Note: the PDK is modified. The flow below ran on IHP SG13G2 with a modified .lib file, in which the cells' delays, pin capacitances and power were randomly rescaled. The results are therefore not those of the original IHP SG13G2. The other PDK files (.lef, .gds, wire RC) are unchanged.

**src/rtl/vga_sram_pkg.sv**
```systemverilog
// rtl/vga_sram_pkg.sv - shared defaults and state type for the VGA frame-buffer SRAM arbiter
package vga_sram_pkg;

    localparam int ADDR_W_DEF = 20;
    localparam int DATA_W_DEF = 16;
    localparam int VGA_PIXELS = 307200;

    typedef enum logic [2:0] {
        IDLE,
        RD_A,
        RD_D,
        WR_S,
        WR_P,
        CL_S,
        CL_P
    } arb_state_t;

    function automatic int cnt_width(input int n);
        return (n > 1) ? $clog2(n) : 1;
    endfunction

endpackage

```
**src/rtl/vga_sram_arbiter.sv**
```systemverilog
// rtl/vga_sram_arbiter.sv - shares one async 16-bit frame-buffer SRAM between display reads, pixel writes and clear
module vga_sram_arbiter
    import vga_sram_pkg::*;
#(
    parameter int ADDR_W      = ADDR_W_DEF,
    parameter int DATA_W      = DATA_W_DEF,
    parameter int BURST_LEN   = 8,
    parameter int CLEAR_WORDS = VGA_PIXELS
) (
    input  logic              iCLOCK,
    input  logic              iRESET,
    input  logic              iRESET_SYNC,
    input  logic              iRD_REQ,
    output logic              oRD_BUSY,
    input  logic [ADDR_W-1:0] iRD_ADDR,
    output logic              oRD_VALID,
    output logic [DATA_W-1:0] oRD_DATA,
    output logic              oRD_LAST,
    input  logic              iWR_REQ,
    output logic              oWR_BUSY,
    input  logic [ADDR_W-1:0] iWR_ADDR,
    input  logic [DATA_W-1:0] iWR_DATA,
    input  logic              iCLR_REQ,
    input  logic [DATA_W-1:0] iCLR_DATA,
    output logic              oCLR_BUSY,
    output logic              onSRAM_CE,
    output logic              onSRAM_WE,
    output logic              onSRAM_OE,
    output logic              onSRAM_UB,
    output logic              onSRAM_LB,
    output logic [ADDR_W-1:0] oSRAM_ADDR,
    output logic [DATA_W-1:0] oSRAM_DATA,
    output logic              oSRAM_DATA_OE,
    input  logic [DATA_W-1:0] iSRAM_DATA
);

    localparam int BCNT_W = cnt_width(BURST_LEN);
    localparam int CCNT_W = cnt_width(CLEAR_WORDS);
    localparam logic [BCNT_W-1:0] BURST_LAST = BCNT_W'(BURST_LEN - 1);
    localparam logic [CCNT_W-1:0] CLEAR_LAST = CCNT_W'(CLEAR_WORDS - 1);

    arb_state_t        state_q, state_d;
    logic              rd_busy_q, rd_busy_d;
    logic              rd_pend_q, rd_pend_d;
    logic [ADDR_W-1:0] rd_addr_slot_q, rd_addr_slot_d;
    logic [ADDR_W-1:0] burst_addr_q, burst_addr_d;
    logic [BCNT_W-1:0] burst_cnt_q, burst_cnt_d;
    logic              wr_busy_q, wr_busy_d;
    logic [ADDR_W-1:0] wr_addr_slot_q, wr_addr_slot_d;
    logic [DATA_W-1:0] wr_data_slot_q, wr_data_slot_d;
    logic              clr_busy_q, clr_busy_d;
    logic [CCNT_W-1:0] clr_cnt_q, clr_cnt_d;
    logic [DATA_W-1:0] clr_data_q, clr_data_d;
    logic              fair_q, fair_d;
    logic              rd_valid_q, rd_valid_d;
    logic              rd_last_q, rd_last_d;
    logic [DATA_W-1:0] rd_data_q, rd_data_d;
    logic              ce_n_q, ce_n_d;
    logic              we_n_q, we_n_d;
    logic              oe_n_q, oe_n_d;
    logic              bl_n_q, bl_n_d;
    logic              pad_oe_q, pad_oe_d;
    logic [ADDR_W-1:0] sram_addr_q, sram_addr_d;
    logic [DATA_W-1:0] sram_wdata_q, sram_wdata_d;

    always_comb begin
        state_d        = state_q;
        rd_busy_d      = rd_busy_q;
        rd_pend_d      = rd_pend_q;
        rd_addr_slot_d = rd_addr_slot_q;
        burst_addr_d   = burst_addr_q;
        burst_cnt_d    = burst_cnt_q;
        wr_busy_d      = wr_busy_q;
        wr_addr_slot_d = wr_addr_slot_q;
        wr_data_slot_d = wr_data_slot_q;
        clr_busy_d     = clr_busy_q;
        clr_cnt_d      = clr_cnt_q;
        clr_data_d     = clr_data_q;
        fair_d         = fair_q;
        rd_valid_d     = 1'b0;
        rd_last_d      = 1'b0;
        rd_data_d      = rd_data_q;
        sram_addr_d    = sram_addr_q;
        sram_wdata_d   = sram_wdata_q;

        // The read slot stays occupied for one cycle past the final word.
        if (rd_last_q) begin
            rd_busy_d = 1'b0;
        end

        if (iRD_REQ && !rd_busy_q) begin
            rd_busy_d      = 1'b1;
            rd_pend_d      = 1'b1;
            rd_addr_slot_d = iRD_ADDR;
        end
        if (iWR_REQ && !wr_busy_q && !clr_busy_q) begin
            wr_busy_d      = 1'b1;
            wr_addr_slot_d = iWR_ADDR;
            wr_data_slot_d = iWR_DATA;
        end
        if (iCLR_REQ && !clr_busy_q) begin
            clr_busy_d = 1'b1;
            clr_cnt_d  = '0;
            clr_data_d = iCLR_DATA;
        end

        case (state_q)
            IDLE: begin
                if (fair_q && wr_busy_q) begin
                    state_d      = WR_S;
                    fair_d       = 1'b0;
                    sram_addr_d  = wr_addr_slot_q;
                    sram_wdata_d = wr_data_slot_q;
                end else if (rd_pend_q) begin
                    state_d      = RD_A;
                    rd_pend_d    = 1'b0;
                    burst_addr_d = rd_addr_slot_q;
                    burst_cnt_d  = '0;
                    sram_addr_d  = rd_addr_slot_q;
                end else if (wr_busy_q) begin
                    state_d      = WR_S;
                    sram_addr_d  = wr_addr_slot_q;
                    sram_wdata_d = wr_data_slot_q;
                end else if (clr_busy_q) begin
                    state_d      = CL_S;
                    sram_addr_d  = ADDR_W'(clr_cnt_q);
                    sram_wdata_d = clr_data_q;
                end
            end
            RD_A: state_d = RD_D;
            RD_D: begin
                rd_valid_d = 1'b1;
                rd_data_d  = iSRAM_DATA;
                if (burst_cnt_q == BURST_LAST) begin
                    rd_last_d = 1'b1;
                    state_d   = IDLE;
                    fair_d    = wr_busy_q;
                end else begin
                    // Bursts run RD_D -> RD_A without an idle gap so they are never split.
                    state_d      = RD_A;
                    burst_cnt_d  = burst_cnt_q + 1'b1;
                    burst_addr_d = burst_addr_q + 1'b1;
                    sram_addr_d  = burst_addr_q + 1'b1;
                end
            end
            WR_S: state_d = WR_P;
            WR_P: begin
                state_d   = IDLE;
                wr_busy_d = 1'b0;
                fair_d    = 1'b0;
            end
            CL_S: state_d = CL_P;
            CL_P: begin
                state_d = IDLE;
                if (clr_cnt_q == CLEAR_LAST) begin
                    clr_busy_d = 1'b0;
                end else begin
                    clr_cnt_d = clr_cnt_q + 1'b1;
                end
            end
            default: state_d = IDLE;
        endcase

        ce_n_d   = (state_d == IDLE);
        oe_n_d   = !((state_d == RD_A) || (state_d == RD_D));
        we_n_d   = !((state_d == WR_P) || (state_d == CL_P));
        bl_n_d   = ce_n_d;
        pad_oe_d = (state_d == WR_S) || (state_d == WR_P) ||
                   (state_d == CL_S) || (state_d == CL_P);

        if (iRESET_SYNC) begin
            state_d        = IDLE;
            rd_busy_d      = 1'b0;
            rd_pend_d      = 1'b0;
            rd_addr_slot_d = '0;
            burst_addr_d   = '0;
            burst_cnt_d    = '0;
            wr_busy_d      = 1'b0;
            wr_addr_slot_d = '0;
            wr_data_slot_d = '0;
            clr_busy_d     = 1'b0;
            clr_cnt_d      = '0;
            clr_data_d     = '0;
            fair_d         = 1'b0;
            rd_valid_d     = 1'b0;
            rd_last_d      = 1'b0;
            rd_data_d      = '0;
            ce_n_d         = 1'b1;
            we_n_d         = 1'b1;
            oe_n_d         = 1'b1;
            bl_n_d         = 1'b1;
            pad_oe_d       = 1'b0;
            sram_addr_d    = '0;
            sram_wdata_d   = '0;
        end
    end

    always_ff @(posedge iCLOCK or posedge iRESET) begin
        if (iRESET) begin
            state_q        <= IDLE;
            rd_busy_q      <= 1'b0;
            rd_pend_q      <= 1'b0;
            rd_addr_slot_q <= '0;
            burst_addr_q   <= '0;
            burst_cnt_q    <= '0;
            wr_busy_q      <= 1'b0;
            wr_addr_slot_q <= '0;
            wr_data_slot_q <= '0;
            clr_busy_q     <= 1'b0;
            clr_cnt_q      <= '0;
            clr_data_q     <= '0;
            fair_q         <= 1'b0;
            rd_valid_q     <= 1'b0;
            rd_last_q      <= 1'b0;
            rd_data_q      <= '0;
            ce_n_q         <= 1'b1;
            we_n_q         <= 1'b1;
            oe_n_q         <= 1'b1;
            bl_n_q         <= 1'b1;
            pad_oe_q       <= 1'b0;
            sram_addr_q    <= '0;
            sram_wdata_q   <= '0;
        end else begin
            state_q        <= state_d;
            rd_busy_q      <= rd_busy_d;
            rd_pend_q      <= rd_pend_d;
            rd_addr_slot_q <= rd_addr_slot_d;
            burst_addr_q   <= burst_addr_d;
            burst_cnt_q    <= burst_cnt_d;
            wr_busy_q      <= wr_busy_d;
            wr_addr_slot_q <= wr_addr_slot_d;
            wr_data_slot_q <= wr_data_slot_d;
            clr_busy_q     <= clr_busy_d;
            clr_cnt_q      <= clr_cnt_d;
            clr_data_q     <= clr_data_d;
            fair_q         <= fair_d;
            rd_valid_q     <= rd_valid_d;
            rd_last_q      <= rd_last_d;
            rd_data_q      <= rd_data_d;
            ce_n_q         <= ce_n_d;
            we_n_q         <= we_n_d;
            oe_n_q         <= oe_n_d;
            bl_n_q         <= bl_n_d;
            pad_oe_q       <= pad_oe_d;
            sram_addr_q    <= sram_addr_d;
            sram_wdata_q   <= sram_wdata_d;
        end
    end

    assign oRD_BUSY      = rd_busy_q;
    assign oRD_VALID     = rd_valid_q;
    assign oRD_DATA      = rd_data_q;
    assign oRD_LAST      = rd_last_q;
    assign oWR_BUSY      = wr_busy_q | clr_busy_q;
    assign oCLR_BUSY     = clr_busy_q;
    assign onSRAM_CE     = ce_n_q;
    assign onSRAM_WE     = we_n_q;
    assign onSRAM_OE     = oe_n_q;
    assign onSRAM_UB     = bl_n_q;
    assign onSRAM_LB     = bl_n_q;
    assign oSRAM_ADDR    = sram_addr_q;
    assign oSRAM_DATA    = sram_wdata_q;
    assign oSRAM_DATA_OE = pad_oe_q;

endmodule

```
**config.mk**
```make
export PLATFORM = ihp-sg13g2
export DESIGN_NAME = vga_sram_arbiter
export DESIGN_NICKNAME = d
export VERILOG_FILES = /design/src/rtl/vga_sram_pkg.sv /design/src/rtl/vga_sram_arbiter.sv
export SDC_FILE = /design/constraint.sdc
export NUM_CORES = 1
export LEC_CHECK = 0
export BUFFER_PORTS_ARGS = -buffer_cell sg13g2_buf_2
export CAP_MARGIN = 5
export CORE_UTILIZATION = 50
export CTS_CLUSTER_DIAMETER = 60
export DETAILED_ROUTE_END_ITERATION = 10
export LIB_FILES = /design/modified/sg13g2_stdcell_typ_1p20V_25C.lib
export PLACE_DENSITY = 0.82
export SLEW_MARGIN = 20
export SYNTH_ARGS = -nofsm -noshare
export SYNTH_HDL_FRONTEND = slang
export SYNTH_SLANG_ARGS = --single-unit
export TNS_END_PERCENT = 1
```
**constraint.sdc**
```tcl
create_clock -name iCLOCK -period 7.5 [get_ports iCLOCK]
set_input_delay 1.5 -clock iCLOCK [delete_from_list [all_inputs] [get_ports iCLOCK]]
set_output_delay 1.5 -clock iCLOCK [all_outputs]
set_load 0.01 [all_outputs]
```
**ihp-sg13g2_excerpts/config.mk**
```make
# From ihp-sg13g2/config.mk (excerpt)
# A value set with ?= is a default, which the design's own settings replace.
export DONT_USE_CELLS += \
sg13g2_lgcp_1 \
sg13g2_sighold \
sg13g2_slgcp_1 \
sg13g2_dfrbp_2
export CORE_MARGIN ?= 17.5
export PLACE_DENSITY ?= 0.65
export MIN_ROUTING_LAYER    ?= Metal2
export MAX_ROUTING_LAYER    ?= Metal5
```
**ihp-sg13g2_excerpts/tech.lef**
```lef
# From ihp-sg13g2/lef/sg13g2_tech.lef (excerpt)
LAYER Metal1
  TYPE ROUTING ;
  DIRECTION HORIZONTAL ;
  PITCH 0.42 ;
  WIDTH 0.16 ;
END Metal1
LAYER Metal2
  TYPE ROUTING ;
  DIRECTION VERTICAL ;
  PITCH 0.48 ;
  WIDTH 0.20 ;
END Metal2
LAYER Metal3
  TYPE ROUTING ;
  DIRECTION HORIZONTAL ;
  PITCH 0.42 ;
  WIDTH 0.20 ;
END Metal3
LAYER Metal4
  TYPE ROUTING ;
  DIRECTION VERTICAL ;
  PITCH 0.48 ;
  WIDTH 0.20 ;
END Metal4
LAYER Metal5
  TYPE ROUTING ;
  DIRECTION HORIZONTAL ;
  PITCH 0.42 ;
  WIDTH 0.20 ;
END Metal5
# From ihp-sg13g2/lef/sg13g2_stdcell.lef (excerpt)
SITE CoreSite
  CLASS CORE ;
  SIZE 0.48 BY 3.78 ;
END CoreSite
```
**ihp-sg13g2_excerpts/setRC.tcl**
```tcl
# From ihp-sg13g2/setRC.tcl (excerpt)
# kohm/um and pF/um, for estimates until the routed wires are extracted.
set_layer_rc -layer Metal2 -resistance 2.53519E-03 -capacitance 1.69121E-04
set_layer_rc -layer Metal3 -resistance 1.54329E-03 -capacitance 1.82832E-04
set_layer_rc -layer Metal4 -resistance 6.31424E-04 -capacitance 1.66454E-04
set_layer_rc -layer Metal5 -resistance 6.84051E-04 -capacitance 8.57431E-05
set_wire_rc -signal -resistance 2.07259E-03 -capacitance 1.73072E-04
set_wire_rc -clock -resistance 2.48603E-03 -capacitance 1.44812E-04
```
**ihp-sg13g2_excerpts/modified/cells.lib**
```liberty
/* Modified .lib (not the original IHP SG13G2 values) */
/* An excerpt, not the whole library; the values are the modified ones that the flow read. It holds,
   for a selection of cell families, the type with the most instances after synthesis of run 1. It
   also covers part of the worst setup path after synthesis of run 1. Some of that path's arcs have
   their delay table, with only the index points near the path's slews and loads. Where several
   tables fit an arc's edges, the slowest sets its delay; tables that set no delay on this path are
   left out. The other tables are samples, cut to their first index points. Other cells, attributes
   and tables are omitted. */
/* /design/modified/sg13g2_stdcell_typ_1p20V_25C.lib (modified) */
library (sg13g2_stdcell_typ_1p20V_25C) {
  delay_model : table_lookup;
  capacitive_load_unit (1,pf);
  leakage_power_unit : "1pW";
  time_unit : "1ns";
  voltage_unit : "1V";
  nom_voltage : 1.2;
  power_lut_template (POWER_7x7ds1) {
    variable_1 : input_transition_time;
    variable_2 : total_output_net_capacitance;
  }
  lu_table_template (TIMING_DELAY_7x7ds1) {
    variable_1 : input_net_transition;
    variable_2 : total_output_net_capacitance;
  }
  power_lut_template (passive_POWER_7x1ds1) {
    variable_1 : input_transition_time;
  }
  cell (sg13g2_a21oi_1) {
    area : 9.072;
    cell_leakage_power : 101.885;
    pin (Y) {
      direction : "output";
      function : "!((A1*A2)+B1)";
      internal_power () {
        related_pin : "B1";
        rise_power (POWER_7x7ds1) {
          index_1 ("0.0186, 0.0966");
          index_2 ("0.001, 0.0234, 0.039");
          values ( \
            "0.00163154, 0.00195706, 0.00192703", \
            "0.00158829, 0.00177601, 0.00181095" \
          );
        }
      }
    }
    pin (A1) {
      direction : "input";
      capacitance : 0.00286322;
      rise_capacitance : 0.00283662;
      fall_capacitance : 0.00288982;
    }
    pin (A2) {
      direction : "input";
      capacitance : 0.00289702;
      rise_capacitance : 0.00294103;
      fall_capacitance : 0.002853;
    }
    pin (B1) {
      direction : "input";
      capacitance : 0.00273438;
      rise_capacitance : 0.00280136;
      fall_capacitance : 0.0026674;
    }
  }
  cell (sg13g2_a221oi_1) {
    area : 14.5152;
    pin (Y) {
      direction : "output";
      function : "!((A1*A2)+(B1*B2)+C1)";
      timing () {
        related_pin : "C1";
        timing_sense : negative_unate;
        timing_type : combinational;
        when : "(A1 * !A2 * !B1 * !B2)";
        cell_fall (TIMING_DELAY_7x7ds1) {
          index_1 ("0.0186, 0.0966, 0.174, 0.3294");
          index_2 ("0.001, 0.0234, 0.039");
          values ( \
            "0.0275459, 0.0841968, 0.122354", \
            "0.0552616, 0.135502, 0.176705", \
            "0.0702357, 0.174101, 0.222334", \
            "0.0897906, 0.232327, 0.293774" \
          );
        }
      }
    }
    pin (A1) {
      direction : "input";
      capacitance : 0.00281822;
      rise_capacitance : 0.00279419;
      fall_capacitance : 0.00284226;
    }
    pin (A2) {
      direction : "input";
      capacitance : 0.00285235;
      rise_capacitance : 0.00289822;
      fall_capacitance : 0.00280648;
    }
    pin (B1) {
      direction : "input";
      capacitance : 0.0027783;
      rise_capacitance : 0.0027704;
      fall_capacitance : 0.00278621;
    }
    pin (B2) {
      direction : "input";
      capacitance : 0.00286956;
      rise_capacitance : 0.00293099;
      fall_capacitance : 0.00280814;
    }
    pin (C1) {
      direction : "input";
      capacitance : 0.0027131;
      rise_capacitance : 0.0027867;
      fall_capacitance : 0.00263951;
    }
  }
  cell (sg13g2_and2_1) {
    area : 9.072;
    cell_leakage_power : 90.8226;
    pin (X) {
      direction : "output";
      function : "(A*B)";
      timing () {
        related_pin : "A";
        timing_sense : positive_unate;
        timing_type : combinational;
        cell_rise (TIMING_DELAY_7x7ds1) {
          index_1 ("0.0186, 0.0966");
          index_2 ("0.001, 0.0234, 0.039");
          values ( \
            "0.0696124, 0.141836, 0.187724", \
            "0.103412, 0.176657, 0.222466" \
          );
        }
      }
    }
    pin (A) {
      direction : "input";
      capacitance : 0.00239001;
      rise_capacitance : 0.00239171;
      fall_capacitance : 0.0023883;
    }
    pin (B) {
      direction : "input";
      capacitance : 0.00238395;
      rise_capacitance : 0.00243413;
      fall_capacitance : 0.00233378;
    }
  }
  cell (sg13g2_buf_1) {
    area : 7.2576;
    cell_leakage_power : 88.2536;
    pin (X) {
      direction : "output";
      function : "A";
      timing () {
        related_pin : "A";
        timing_sense : positive_unate;
        timing_type : combinational;
        cell_fall (TIMING_DELAY_7x7ds1) {
          index_1 ("0.0186, 0.0966");
          index_2 ("0.0234, 0.039");
          values ( \
            "0.0798393, 0.105653", \
            "0.105181, 0.131043" \
          );
        }
      }
    }
    pin (A) {
      direction : "input";
      capacitance : 0.00248973;
      rise_capacitance : 0.002522;
      fall_capacitance : 0.00245746;
    }
  }
  cell (sg13g2_dfrbpq_1) {
    area : 48.9888;
    cell_leakage_power : 556.462;
    pin (Q) {
      direction : "output";
      function : "IQ";
      timing () {
        related_pin : "CLK";
        timing_sense : non_unate;
        timing_type : rising_edge;
        cell_rise (TIMING_DELAY_7x7ds1) {
          index_1 ("0.0186, 0.0966, 0.174");
          index_2 ("0.001, 0.0234");
          values ( \
            "0.153186, 0.217125", \
            "0.190005, 0.254508", \
            "0.215161, 0.279545" \
          );
        }
      }
    }
    pin (CLK) {
      direction : "input";
      capacitance : 0.00268659;
      rise_capacitance : 0.00288027;
      fall_capacitance : 0.00246063;
      internal_power () {
        rise_power (passive_POWER_7x1ds1) {
          index_1 ("0.0186, 0.0966");
          values ( \
            "0.0111573, 0.0107671" \
          );
        }
      }
    }
    pin (D) {
      direction : "input";
      capacitance : 0.00137703;
      rise_capacitance : 0.00136724;
      fall_capacitance : 0.00138683;
    }
    pin (RESET_B) {
      direction : "input";
      capacitance : 0.00493406;
      rise_capacitance : 0.00494369;
      fall_capacitance : 0.00492603;
    }
    ff (IQ,IQN) {
      clear : "RESET_B'";
      clocked_on : "CLK";
      next_state : "D";
    }
  }
  cell (sg13g2_inv_1) {
    area : 5.4432;
    cell_leakage_power : 34.6518;
    pin (Y) {
      direction : "output";
      function : "!(A)";
      timing () {
        related_pin : "A";
        timing_sense : negative_unate;
        timing_type : combinational;
        cell_rise (TIMING_DELAY_7x7ds1) {
          index_1 ("0.0186, 0.0966");
          index_2 ("0.001, 0.0234, 0.039");
          values ( \
            "0.0150122, 0.0619747, 0.09354", \
            "0.0290784, 0.0929867, 0.12581" \
          );
        }
      }
    }
    pin (A) {
      direction : "input";
      capacitance : 0.00298215;
      rise_capacitance : 0.00303597;
      fall_capacitance : 0.00292834;
    }
  }
  cell (sg13g2_mux2_1) {
    area : 18.144;
    cell_leakage_power : 197.071;
    pin (X) {
      direction : "output";
      function : "(!S*A0)+(S*A1)";
      timing () {
        related_pin : "A0";
        timing_sense : positive_unate;
        timing_type : combinational;
        cell_rise (TIMING_DELAY_7x7ds1) {
          index_1 ("0.0186, 0.0966");
          index_2 ("0.001, 0.0234");
          values ( \
            "0.103424, 0.195873", \
            "0.149915, 0.242799" \
          );
        }
      }
    }
    pin (A0) {
      direction : "input";
      capacitance : 0.00280836;
      rise_capacitance : 0.00285124;
      fall_capacitance : 0.00276546;
    }
    pin (A1) {
      direction : "input";
      capacitance : 0.00291346;
      rise_capacitance : 0.00295617;
      fall_capacitance : 0.00287074;
    }
    pin (S) {
      direction : "input";
      capacitance : 0.00510081;
      rise_capacitance : 0.00514756;
      fall_capacitance : 0.00505407;
    }
  }
  cell (sg13g2_nand2_1) {
    area : 7.2576;
    cell_leakage_power : 56.0595;
    pin (Y) {
      direction : "output";
      function : "!(A*B)";
      timing () {
        related_pin : "A";
        timing_sense : negative_unate;
        timing_type : combinational;
        cell_rise (TIMING_DELAY_7x7ds1) {
          index_1 ("0.0186, 0.0966");
          index_2 ("0.001, 0.0234");
          values ( \
            "0.0220365, 0.0842545", \
            "0.0423944, 0.125628" \
          );
        }
      }
      internal_power () {
        related_pin : "B";
        rise_power (POWER_7x7ds1) {
          index_1 ("0.0186, 0.0966");
          index_2 ("0.001, 0.0234");
          values ( \
            "0.00143861, 0.00154742", \
            "0.00132611, 0.00144703" \
          );
        }
      }
    }
    pin (A) {
      direction : "input";
      capacitance : 0.00314566;
      rise_capacitance : 0.00319113;
      fall_capacitance : 0.0031002;
    }
    pin (B) {
      direction : "input";
      capacitance : 0.00324615;
      rise_capacitance : 0.00337467;
      fall_capacitance : 0.00311762;
    }
  }
  cell (sg13g2_nor2_1) {
    area : 7.2576;
    cell_leakage_power : 53.9003;
    pin (Y) {
      direction : "output";
      function : "!(A+B)";
    }
    pin (A) {
      direction : "input";
      capacitance : 0.00352719;
      rise_capacitance : 0.00349413;
      fall_capacitance : 0.00356025;
    }
    pin (B) {
      direction : "input";
      capacitance : 0.00338611;
      rise_capacitance : 0.00347161;
      fall_capacitance : 0.00330059;
    }
  }
  cell (sg13g2_nor4_1) {
    area : 10.8864;
    pin (Y) {
      direction : "output";
      function : "!(A+B+C+D)";
      timing () {
        related_pin : "A";
        timing_sense : negative_unate;
        timing_type : combinational;
        cell_rise (TIMING_DELAY_7x7ds1) {
          index_1 ("0.0186, 0.0966, 0.174");
          index_2 ("0.001, 0.0234, 0.039");
          values ( \
            "0.156425, 0.516513, 0.76406", \
            "0.190567, 0.551709, 0.799882", \
            "0.213316, 0.577776, 0.82644" \
          );
        }
      }
    }
    pin (A) {
      direction : "input";
      capacitance : 0.00346463;
      rise_capacitance : 0.00342478;
      fall_capacitance : 0.00350446;
    }
    pin (B) {
      direction : "input";
      capacitance : 0.00348348;
      rise_capacitance : 0.00347289;
      fall_capacitance : 0.00349406;
    }
    pin (C) {
      direction : "input";
      capacitance : 0.0034479;
      rise_capacitance : 0.00346396;
      fall_capacitance : 0.00343184;
    }
    pin (D) {
      direction : "input";
      capacitance : 0.0032858;
      rise_capacitance : 0.00339237;
      fall_capacitance : 0.00317925;
    }
  }
  cell (sg13g2_o21ai_1) {
    area : 9.072;
    cell_leakage_power : 84.8488;
    pin (Y) {
      direction : "output";
      function : "!((A1+A2)*B1)";
      timing () {
        related_pin : "B1";
        timing_sense : negative_unate;
        timing_type : combinational;
        when : "(!A1 * A2)";
        cell_fall (TIMING_DELAY_7x7ds1) {
          index_1 ("0.0186, 0.0966, 0.174");
          index_2 ("0.001, 0.0234");
          values ( \
            "0.0341964, 0.140472", \
            "0.0574769, 0.184694", \
            "0.0698393, 0.222497" \
          );
        }
      }
    }
    pin (A1) {
      direction : "input";
      capacitance : 0.00428187;
      rise_capacitance : 0.00439951;
      fall_capacitance : 0.00416423;
    }
    pin (A2) {
      direction : "input";
      capacitance : 0.00424256;
      rise_capacitance : 0.00447998;
      fall_capacitance : 0.00400515;
    }
    pin (B1) {
      direction : "input";
      capacitance : 0.00407623;
      rise_capacitance : 0.00419052;
      fall_capacitance : 0.00396194;
    }
  }
  cell (sg13g2_or2_1) {
    area : 9.072;
    cell_leakage_power : 88.4691;
    pin (X) {
      direction : "output";
      function : "(A+B)";
      timing () {
        related_pin : "A";
        timing_sense : positive_unate;
        timing_type : combinational;
        cell_rise (TIMING_DELAY_7x7ds1) {
          index_1 ("0.0186, 0.0966, 0.174");
          index_2 ("0.001, 0.0234");
          values ( \
            "0.0484754, 0.105213", \
            "0.0804361, 0.137624", \
            "0.101047, 0.158983" \
          );
        }
      }
    }
    pin (A) {
      direction : "input";
      capacitance : 0.00311063;
      rise_capacitance : 0.00309872;
      fall_capacitance : 0.00312252;
    }
    pin (B) {
      direction : "input";
      capacitance : 0.00289437;
      rise_capacitance : 0.00295969;
      fall_capacitance : 0.00282904;
    }
  }
  cell (sg13g2_xnor2_1) {
    area : 14.5152;
    cell_leakage_power : 116.86;
    pin (Y) {
      direction : "output";
      function : "!(A^B)";
      timing () {
        related_pin : "A";
        timing_sense : non_unate;
        timing_type : combinational;
        cell_rise (TIMING_DELAY_7x7ds1) {
          index_1 ("0.0186, 0.0966, 0.174");
          index_2 ("0.001, 0.0234, 0.039");
          values ( \
            "0.070171, 0.240475, 0.356488", \
            "0.1057, 0.281972, 0.398454", \
            "0.127771, 0.317813, 0.435301" \
          );
        }
      }
    }
    pin (A) {
      direction : "input";
      capacitance : 0.00522826;
      rise_capacitance : 0.00525913;
      fall_capacitance : 0.0051974;
    }
    pin (B) {
      direction : "input";
      capacitance : 0.00473213;
      rise_capacitance : 0.00475194;
      fall_capacitance : 0.00471232;
    }
  }
}
```
Results with the modified .lib:
# The excerpt's cells in the synthesized netlist of run 1
[synth_cells_by_type]
columns = ["cell_type", "n", "area_um2"]
rows = [
  ["nand2_1", 184, 1335.4],
  ["dfrbpq_1", 180, 8818.0],
  ["a21oi_1", 118, 1070.5],
  ["nor2_1", 104, 754.8],
  ["buf_1", 85, 616.9],
  ["o21ai_1", 65, 589.7],
  ["inv_1", 50, 272.2],
  ["mux2_1", 42, 762.0],
  ["nor4_1", 15, 163.3],
  ["and2_1", 11, 99.8],
  ["xnor2_1", 10, 145.2],
  ["a221oi_1", 7, 101.6],
  ["or2_1", 4, 36.3],
  ["types not in the excerpt (18)", 200, 2219.3],
  ["total", 1075, 16984.9],
]

# Slew, load and delay along the worst setup path after synthesis of run 1
# No wires, ideal clock.
[synth_path_start]
kind = "in2reg"
port_arrival_ns = 1.5000
[synth_path_arcs]
columns = ["cell_type", "arc", "edges", "input_slew_ns", "fanout", "output_load_pF", "arc_delay_ns"]
rows = [
  ["buf_1", "A to X", "fall to fall", 0.0000, 10, 0.0289, 0.0828],
  ["inv_1", "A to Y", "fall to rise", 0.0710, 8, 0.0271, 0.0906],
  ["o21ai_1", "B1 to Y", "rise to fall", 0.0885, 2, 0.0060, 0.0830],
  ["buf_1", "A to X", "fall to fall", 0.0719, 10, 0.0342, 0.1151],
  ["nor4_1", "A to Y", "fall to rise", 0.0831, 1, 0.0028, 0.2134],
  ["a221oi_1", "C1 to Y", "rise to fall", 0.1517, 1, 0.0040, 0.0790],
  ["o21ai_1", "A2 to Y", "fall to rise", 0.1267, 1, 0.0014, 0.1105],
]
[synth_capture]
arrival_time_ns = 2.2744
required_ns = 7.3687
setup_slack_ns = 5.0944

Results with the modified .lib:
==> metrics.yaml, run 1 <==
status: "complete, but fails checks"
violations: "fanout limit"
diodes: 0
synth-seq-cells: 180
die_h_um: 219.3
die_x_um: 219.3
synth_cells: 1075
total_power_mw: 2.557
grt_pass1_vias: 8611
drc: 0
p_seq_frac: 0.566
antenna_found_initial: 0
fin_crit_ns: 2.683
wl_per_cell_um: 28.68
detail-route-antenna-nets: 0
row_count: 48
synth_commonest_cells: "184 x nand2_1, 180 x dfrbpq_1, 118 x a21oi_1"
fin_skew_ns: 0.01308
cts_max_level: 5
insertion_delay_ns: 0.28
drt_iter0_drc: 623
via_count: 8638
crit_path_frequent_cell: "buf_1"
yosysSeqAreaShare: 0.5192
cts_tree: "done"
globalplace.congestion: 0.5222
fin_nets: 1407
netlist_area_um2: 16990
vias_per_cell: 6.529
cpLargestDelayFamily: "buffers and inverters"
cts_root_buffer: "buf_8"
hold_path.class: "flip-flop to flip-flop"
initial_utilization: 0.5092
drv_fanout: 1
clkPwrFrac: 0.333
p_leak_nw: 809.7
tns_ns: 0
drive_gt1_frac: 0.1754
dr.pass1.iters: 4
p_int_mw: 2.029
syn_avg_cell_area_um2: 15.80
synth.top_cell.area_share: 0.5192
p_switching_mw: 0.5271
synth_top_cell_by_area: "dfrbpq_1"
synth_compound_area_frac: 0.1398
setup_viol: 0
start_kind: "input pin"
peakVddDrop_uv: 4177
critPathRequiredTime_ns: 7.64
endpoint_kind: "flip-flop"
multi_input_comb_area_um2: 7178
io_pins: 157
wl_metal2_mm: 18.98
max-cap-violations: 0
switching_share: 0.2061
postCtsSetupRepairBufs: 0
path_cells: "buf_2 -> buf_1 -> a21oi_1 -> buf_1 -> buf_1 -> buf_1 -> buf_1 -> buf_1 -> o21ai_1 -> o21ai_1"
crit_path_max_fanout: 8
cts_resized: 0
synth_warnings: 1
max_stage_delay_ns: 0.24
critPathBufInv: 7
hold_viol_final: 0
grt_pass1_wl_mm: 58.28
grt_max_degree: 17
area_delta_synth_final_pct: 18.90
ys.flop_type: "dfrbpq_1"
io_buffer_count: 156
grt.overflow.total: 0
synthSimpleGateAreaFrac: 0.2241
regArea_um2: 8818
hold_buffers: 0
netlist_top_cells_area: "dfrbpq_1 52%, nand2_1 7.9%, a21oi_1 6.3%"
finalMaxSlewViolations: 0
power_frac_comb: 0.100
tightest_slew_ns: 0.4775
clock.fmax_mhz: 372.7
die-area_um2: 48100
wirelength_mm: 37.95
crit_type: "input pin to flip-flop"
wl_metal4_mm: 2.145
rsz0062_at_grt: "false"
yosys.cell_count.top_type: "nand2_1"
dr_wl_metal3_mm: 16.76
taps: 0
synth_comb_area_leader: "simple AND/OR/NAND/NOR gates"
syn-num-nets: 1169
cp_slowest_cell: "a21oi_1"
cts_made_buffers: 49
min_period_over_period: 0.3578
powerDensity_nw_per_um2: 126.6
cts_sinks: 180
grt_use_total: 0.1039
synth_cell_types: 31
clockBufferDepth: 3
nFillCells: 1708
synth.area.mux_share: 0.04487
core-area_um2: 33360
path_clk_slew_ns: 0.02
post-dp-hpwl_mm: 29.13
arrival_ns: 2.83
synthXorXnorAreaFrac: 0.01367
slew_headroom: 0.8096
[sequential cells by signal (all words and copies together), names as in the netlist, 3 cells and up]
signal / count
burst_addr_q: 20
wr_addr_slot_q: 20
state_q: 3
oSRAM_ADDR: 20
oRD_DATA: 16
clr_data_q: 16
rd_addr_slot_q: 20
wr_data_slot_q: 16
burst_cnt_q: 3
clr_cnt_q: 19
oSRAM_DATA: 16
[cells by family after synthesis]
logic type	after synthesis
buffers and inverters	143
XOR/XNOR	16
AND/OR/NAND/NOR	450
flip-flops	180
multiplexers	42
AO/OA/AOI/OAI	244
[metal layers]
| layer | part of all wire | track usage | vias to the layer above |
|---|---|---|---|
| Metal4 | 0.057 | 0.005217 | 8 |
| Metal2 | 0.50 | 0.2593 | 4012 |
| Metal3 | 0.44 | 0.1612 | 318 |
| Metal5 | 0.0018 | 0.0003633 | - |
| Metal1 | - | - | 4300 |
[power groups by stage]
stage	Clock [mW]	Sequential (mW)	Combinational, mW
floorplan	0	1.46	0.152
detailed placement	0	1.46	0.252
CTS	0.855	1.45	0.256
finish	0.852	1.45	0.257
global placement	0	1.45	0.247
global route	0.898	1.45	0.285
[cell type report]
type / instances / share of cell area
inverter: 50 / 0.01348
clock buffer: 61 / 0.07987
multi-input combinational: 752 / 0.3554
timing repair buffer: 280 / 0.1146
sequential: 180 / 0.4366
[through the flow]
stage	area, um^2	worst slack, ns	instances	hold slack (ns)	util
final	20200	4.817	1323	0.2805	0.6055
after global routing	20200	4.757	1323	0.2904	0.6055
after CTS	20200	4.852	1323	0.2804	0.6055
after detailed placement	18580	4.568	1262	0.2743	0.5571
after global placement	18580	4.587	1262	0.2737	0.5571
after floorplan	16990	3.627	1075	0.2766	-
[cell usage in the layout (no fill, tap or decap), types with 6 or more instances in the layout]
cell	n
nand2_1	184
dfrbpq_1	180
buf_2	168
buf_1	124
a21oi_1	118
nor2_1	104
o21ai_1	65
inv_1	50
nor3_1	44
mux2_1	42
a22oi_1	41
buf_8	33
nand3_1	24
buf_16	16
nor4_1	15
nor2b_1	13
nand4_1	12
and2_1	11
a21o_1	11
and4_1	10
xnor2_1	10
nand2b_1	9
a221oi_1	7
nor4_2	6
xor2_1	6
[worst paths after layout]
check	from	to	slack, ns	cells after the start
max	iRESET_SYNC	burst_addr_q[4]	4.82	10
min	oSRAM_ADDR[13]	oSRAM_ADDR[13]	0.28	2
max reg2reg	wr_busy_q	burst_addr_q[4]	5.62	10
min reg2reg	oSRAM_ADDR[13]	oSRAM_ADDR[13]	0.28	2
max in group asynchronous	iRESET	oSRAM_ADDR[0]	5.02	8
min in group asynchronous	iRESET	oSRAM_DATA[1]	1.48	2
[worst register-to-register path: stages, from the launching register on]
cell and delay (ns):
dfrbpq_1 0.28, nand2_1 0.16, a21o_1 0.17, a21oi_1 0.22, buf_1 0.18, buf_1 0.14, buf_1 0.13, buf_1 0.14
buf_1 0.16, o21ai_1 0.12, o21ai_1 0.07
Power figures use the tool's default switching activity.
==> run 2, diff against run 1 <==
- PLACE_DENSITY: 0.82 -> 0.85
- clock period: 7.5 -> 2.3 ns (I/O delays scaled with it)
Results with the modified .lib:
==> metrics.yaml, run 2 (synthesis results as in run 1) <==
drc: 0  # unchanged
io_buffer_count: 156  # unchanged
reg2reg_depth: 11  # +1
drt_iter0_drc: 712  # +14%
wirelength_mm: 38.41  # +1.2%
final_area_um2: 20250  # +0.25%
row_count: 48  # unchanged
slew_headroom: 0.8011  # -0.008496
fin_nets: 1413  # +0.43%
path_clk_slew_ns: 0.02  # about the same
max_stage_delay_ns: 0.33  # +0.09 ns
placed_cell_area_um2: 18630  # +0.27%
cpLargestDelayFamily: "buffers and inverters"
critPathRequiredTime_ns: 2.47  # -5.17 ns
violations: "fanout limit"
diodes: 0  # unchanged
switching_share: 0.2055  # -0.0005907
grt_max_degree: 17  # unchanged
die_x_um: 219.3  # unchanged
total_power_mw: 8.335  # +230%
arrival_ns: 1.94  # -0.89 ns
drv_fanout: 1  # unchanged
mostFrequentLayoutCells: "184 x nand2_1, 180 x dfrbpq_1, 171 x buf_2, 127 x buf_1, 118 x a21oi_1"
grt.overflow.total: 0  # unchanged
grt_use_total: 0.1044  # +0.0005441
dr_wl_metal3_mm: 16.62  # -0.81%
core-area_um2: 33360  # unchanged
clock.fmax_mhz: 565.0
io_pins: 157  # unchanged
detail-route-antenna-nets: 0  # unchanged
rr_startpoint: "state_q[1]"
crit_type: "flip-flop to flip-flop"
die-area_um2: 48100  # unchanged
grt_pass1_vias: 8506  # -1.2%
hold_buffers: 0  # unchanged
cts_tree: "done"
wl_metal4_mm: 2.198  # +2.5%
powerDensity_nw_per_um2: 411.7  # +230%
p_seq_frac: 0.567  # about the same
path_cells: "buf_1 -> nor2b_1 -> nand2_1 -> buf_1 -> inv_1 -> buf_1 -> buf_1 -> buf_2 -> buf_1 -> a22oi_1 -> inv_1"
critPathLaunch: "state_q[1]"
wl_metal2_mm: 19.52  # +2.9%
min_period_over_period: 0.7695
fin_skew_ns: 0.03690  # +0.02382 ns
hold_depth: 2  # unchanged
rsz0062_at_grt: "false"
crit_path_max_fanout: 8  # unchanged
finalMaxSlewViolations: 0  # unchanged
max-cap-violations: 0  # unchanged
crit_cells: 11  # +1
clockBufferDepth: 3  # unchanged
area_delta_synth_final_pct: 19.19
p_int_mw: 6.621  # +230%
cts_root_buffer: "buf_8"
vias_per_cell: 6.572  # +0.65%
setup_viol: 0  # unchanged
hold_viol_final: 0  # unchanged
cts_sinks: 180  # unchanged
critPathBufInv: 8  # +1
initial_utilization: 0.5092  # unchanged
crit_path_frequent_cell: "buf_1"
endpoint_kind: "flip-flop"
start_kind: "flip-flop"
die_h_um: 219.3  # unchanged
antenna_found_initial: 0  # unchanged
cts_resized: 0  # unchanged
insertion_delay_ns: 0.29  # about the same
hp-start: "oSRAM_ADDR[13]"
hold_path.class: "flip-flop to flip-flop"
post-dp-hpwl_mm: 29.68  # +1.9%
cts_made_buffers: 49  # unchanged
layout_commonest_cell: "nand2_1"
taps: 0  # unchanged
tightest_slew_ns: 0.4988  # +0.02130 ns
wl_per_cell_um: 28.90  # +0.74%
drive_gt1_frac: 0.1776  # +0.002218
power_frac_comb: 0.101  # about the same
fin_crit_ns: 1.770
cp_slowest_cell: "nor2b_1"
globalplace.congestion: 0.5263  # +0.79%
dr.max_layer_used: "Metal5"
p_leak_nw: 813.1  # +0.42%
p_switching_mw: 1.713  # +230%
grt_pass1_wl_mm: 58.80  # +0.88%
dr.pass1.iters: 5  # +1
clkPwrFrac: 0.332  # about the same
cts_max_level: 5  # unchanged
via_count: 8734  # +1.1%
tns_ns: 0  # unchanged
status: "complete, but fails checks"
postCtsSetupRepairBufs: 0  # unchanged
peakVddDrop_uv: 6557  # +57%
## run 2: cell types whose count changed in the layout (fill, tap and decap cells not counted)
cell | previous run | this run
inv_1 | 50 | 49
buf_2 | 168 | 171
buf_1 | 124 | 127
inv_2 | 0 | 1
## run 2: power by group through the flow
stage,Clock (mW),Combinational (mW),Sequential (mW)
2_1_floorplan,0,0.495,4.73
4_1_cts,2.78,0.841,4.72
3_3_place_gp,0,0.808,4.74
6_report,2.77,0.845,4.72
3_5_place_dp,0,0.831,4.75
5_1_grt,2.93,0.930,4.74
## run 2: tightest hold or removal path: cells and delay by family, from the launching register on
family | cells | cell delay [ns]
compound gates | 1 | 0.05
buf+inv | 1 | 0.03
flops | 1 | 0.17
## run 2: cell type report
type	instances	area [um^2]
inverter	50	274.0
sequential	180	8818
multi-input combinational	752	7178
timing repair buffer	286	2364
fill	1691	13110
clock buffer	61	1613
## run 2: through the flow
step                cells  worst slack [ns]  hold WS [ns]    util
floorplan            1075            0.5272        0.2766       -
global placement     1268            0.5854        0.2760  0.5586
detailed placement   1268            0.5104        0.2762  0.5586
CTS                  1329            0.5822        0.2826  0.6070
global route         1329            0.3866        0.2353  0.6070
finish               1329            0.5302        0.2810  0.6070
## run 2: path summary, 6_finish.rpt
path / endpoint / slack [ns]
min reg2reg: oSRAM_ADDR[13] / 0.28
min: oSRAM_ADDR[13] / 0.28
max: oRD_DATA[6] / 0.53
max in group asynchronous: wr_data_slot_q[14] / 1.28
max reg2reg: oRD_DATA[6] / 0.53
min in group asynchronous: wr_addr_slot_q[11] / 0.40
## run 2: routing by layer
layer,track usage,vias up
Metal2,0.2701,4052
Metal4,0.001739,10
Metal3,0.1578,347
Metal1,-,4325
Metal5,0,-
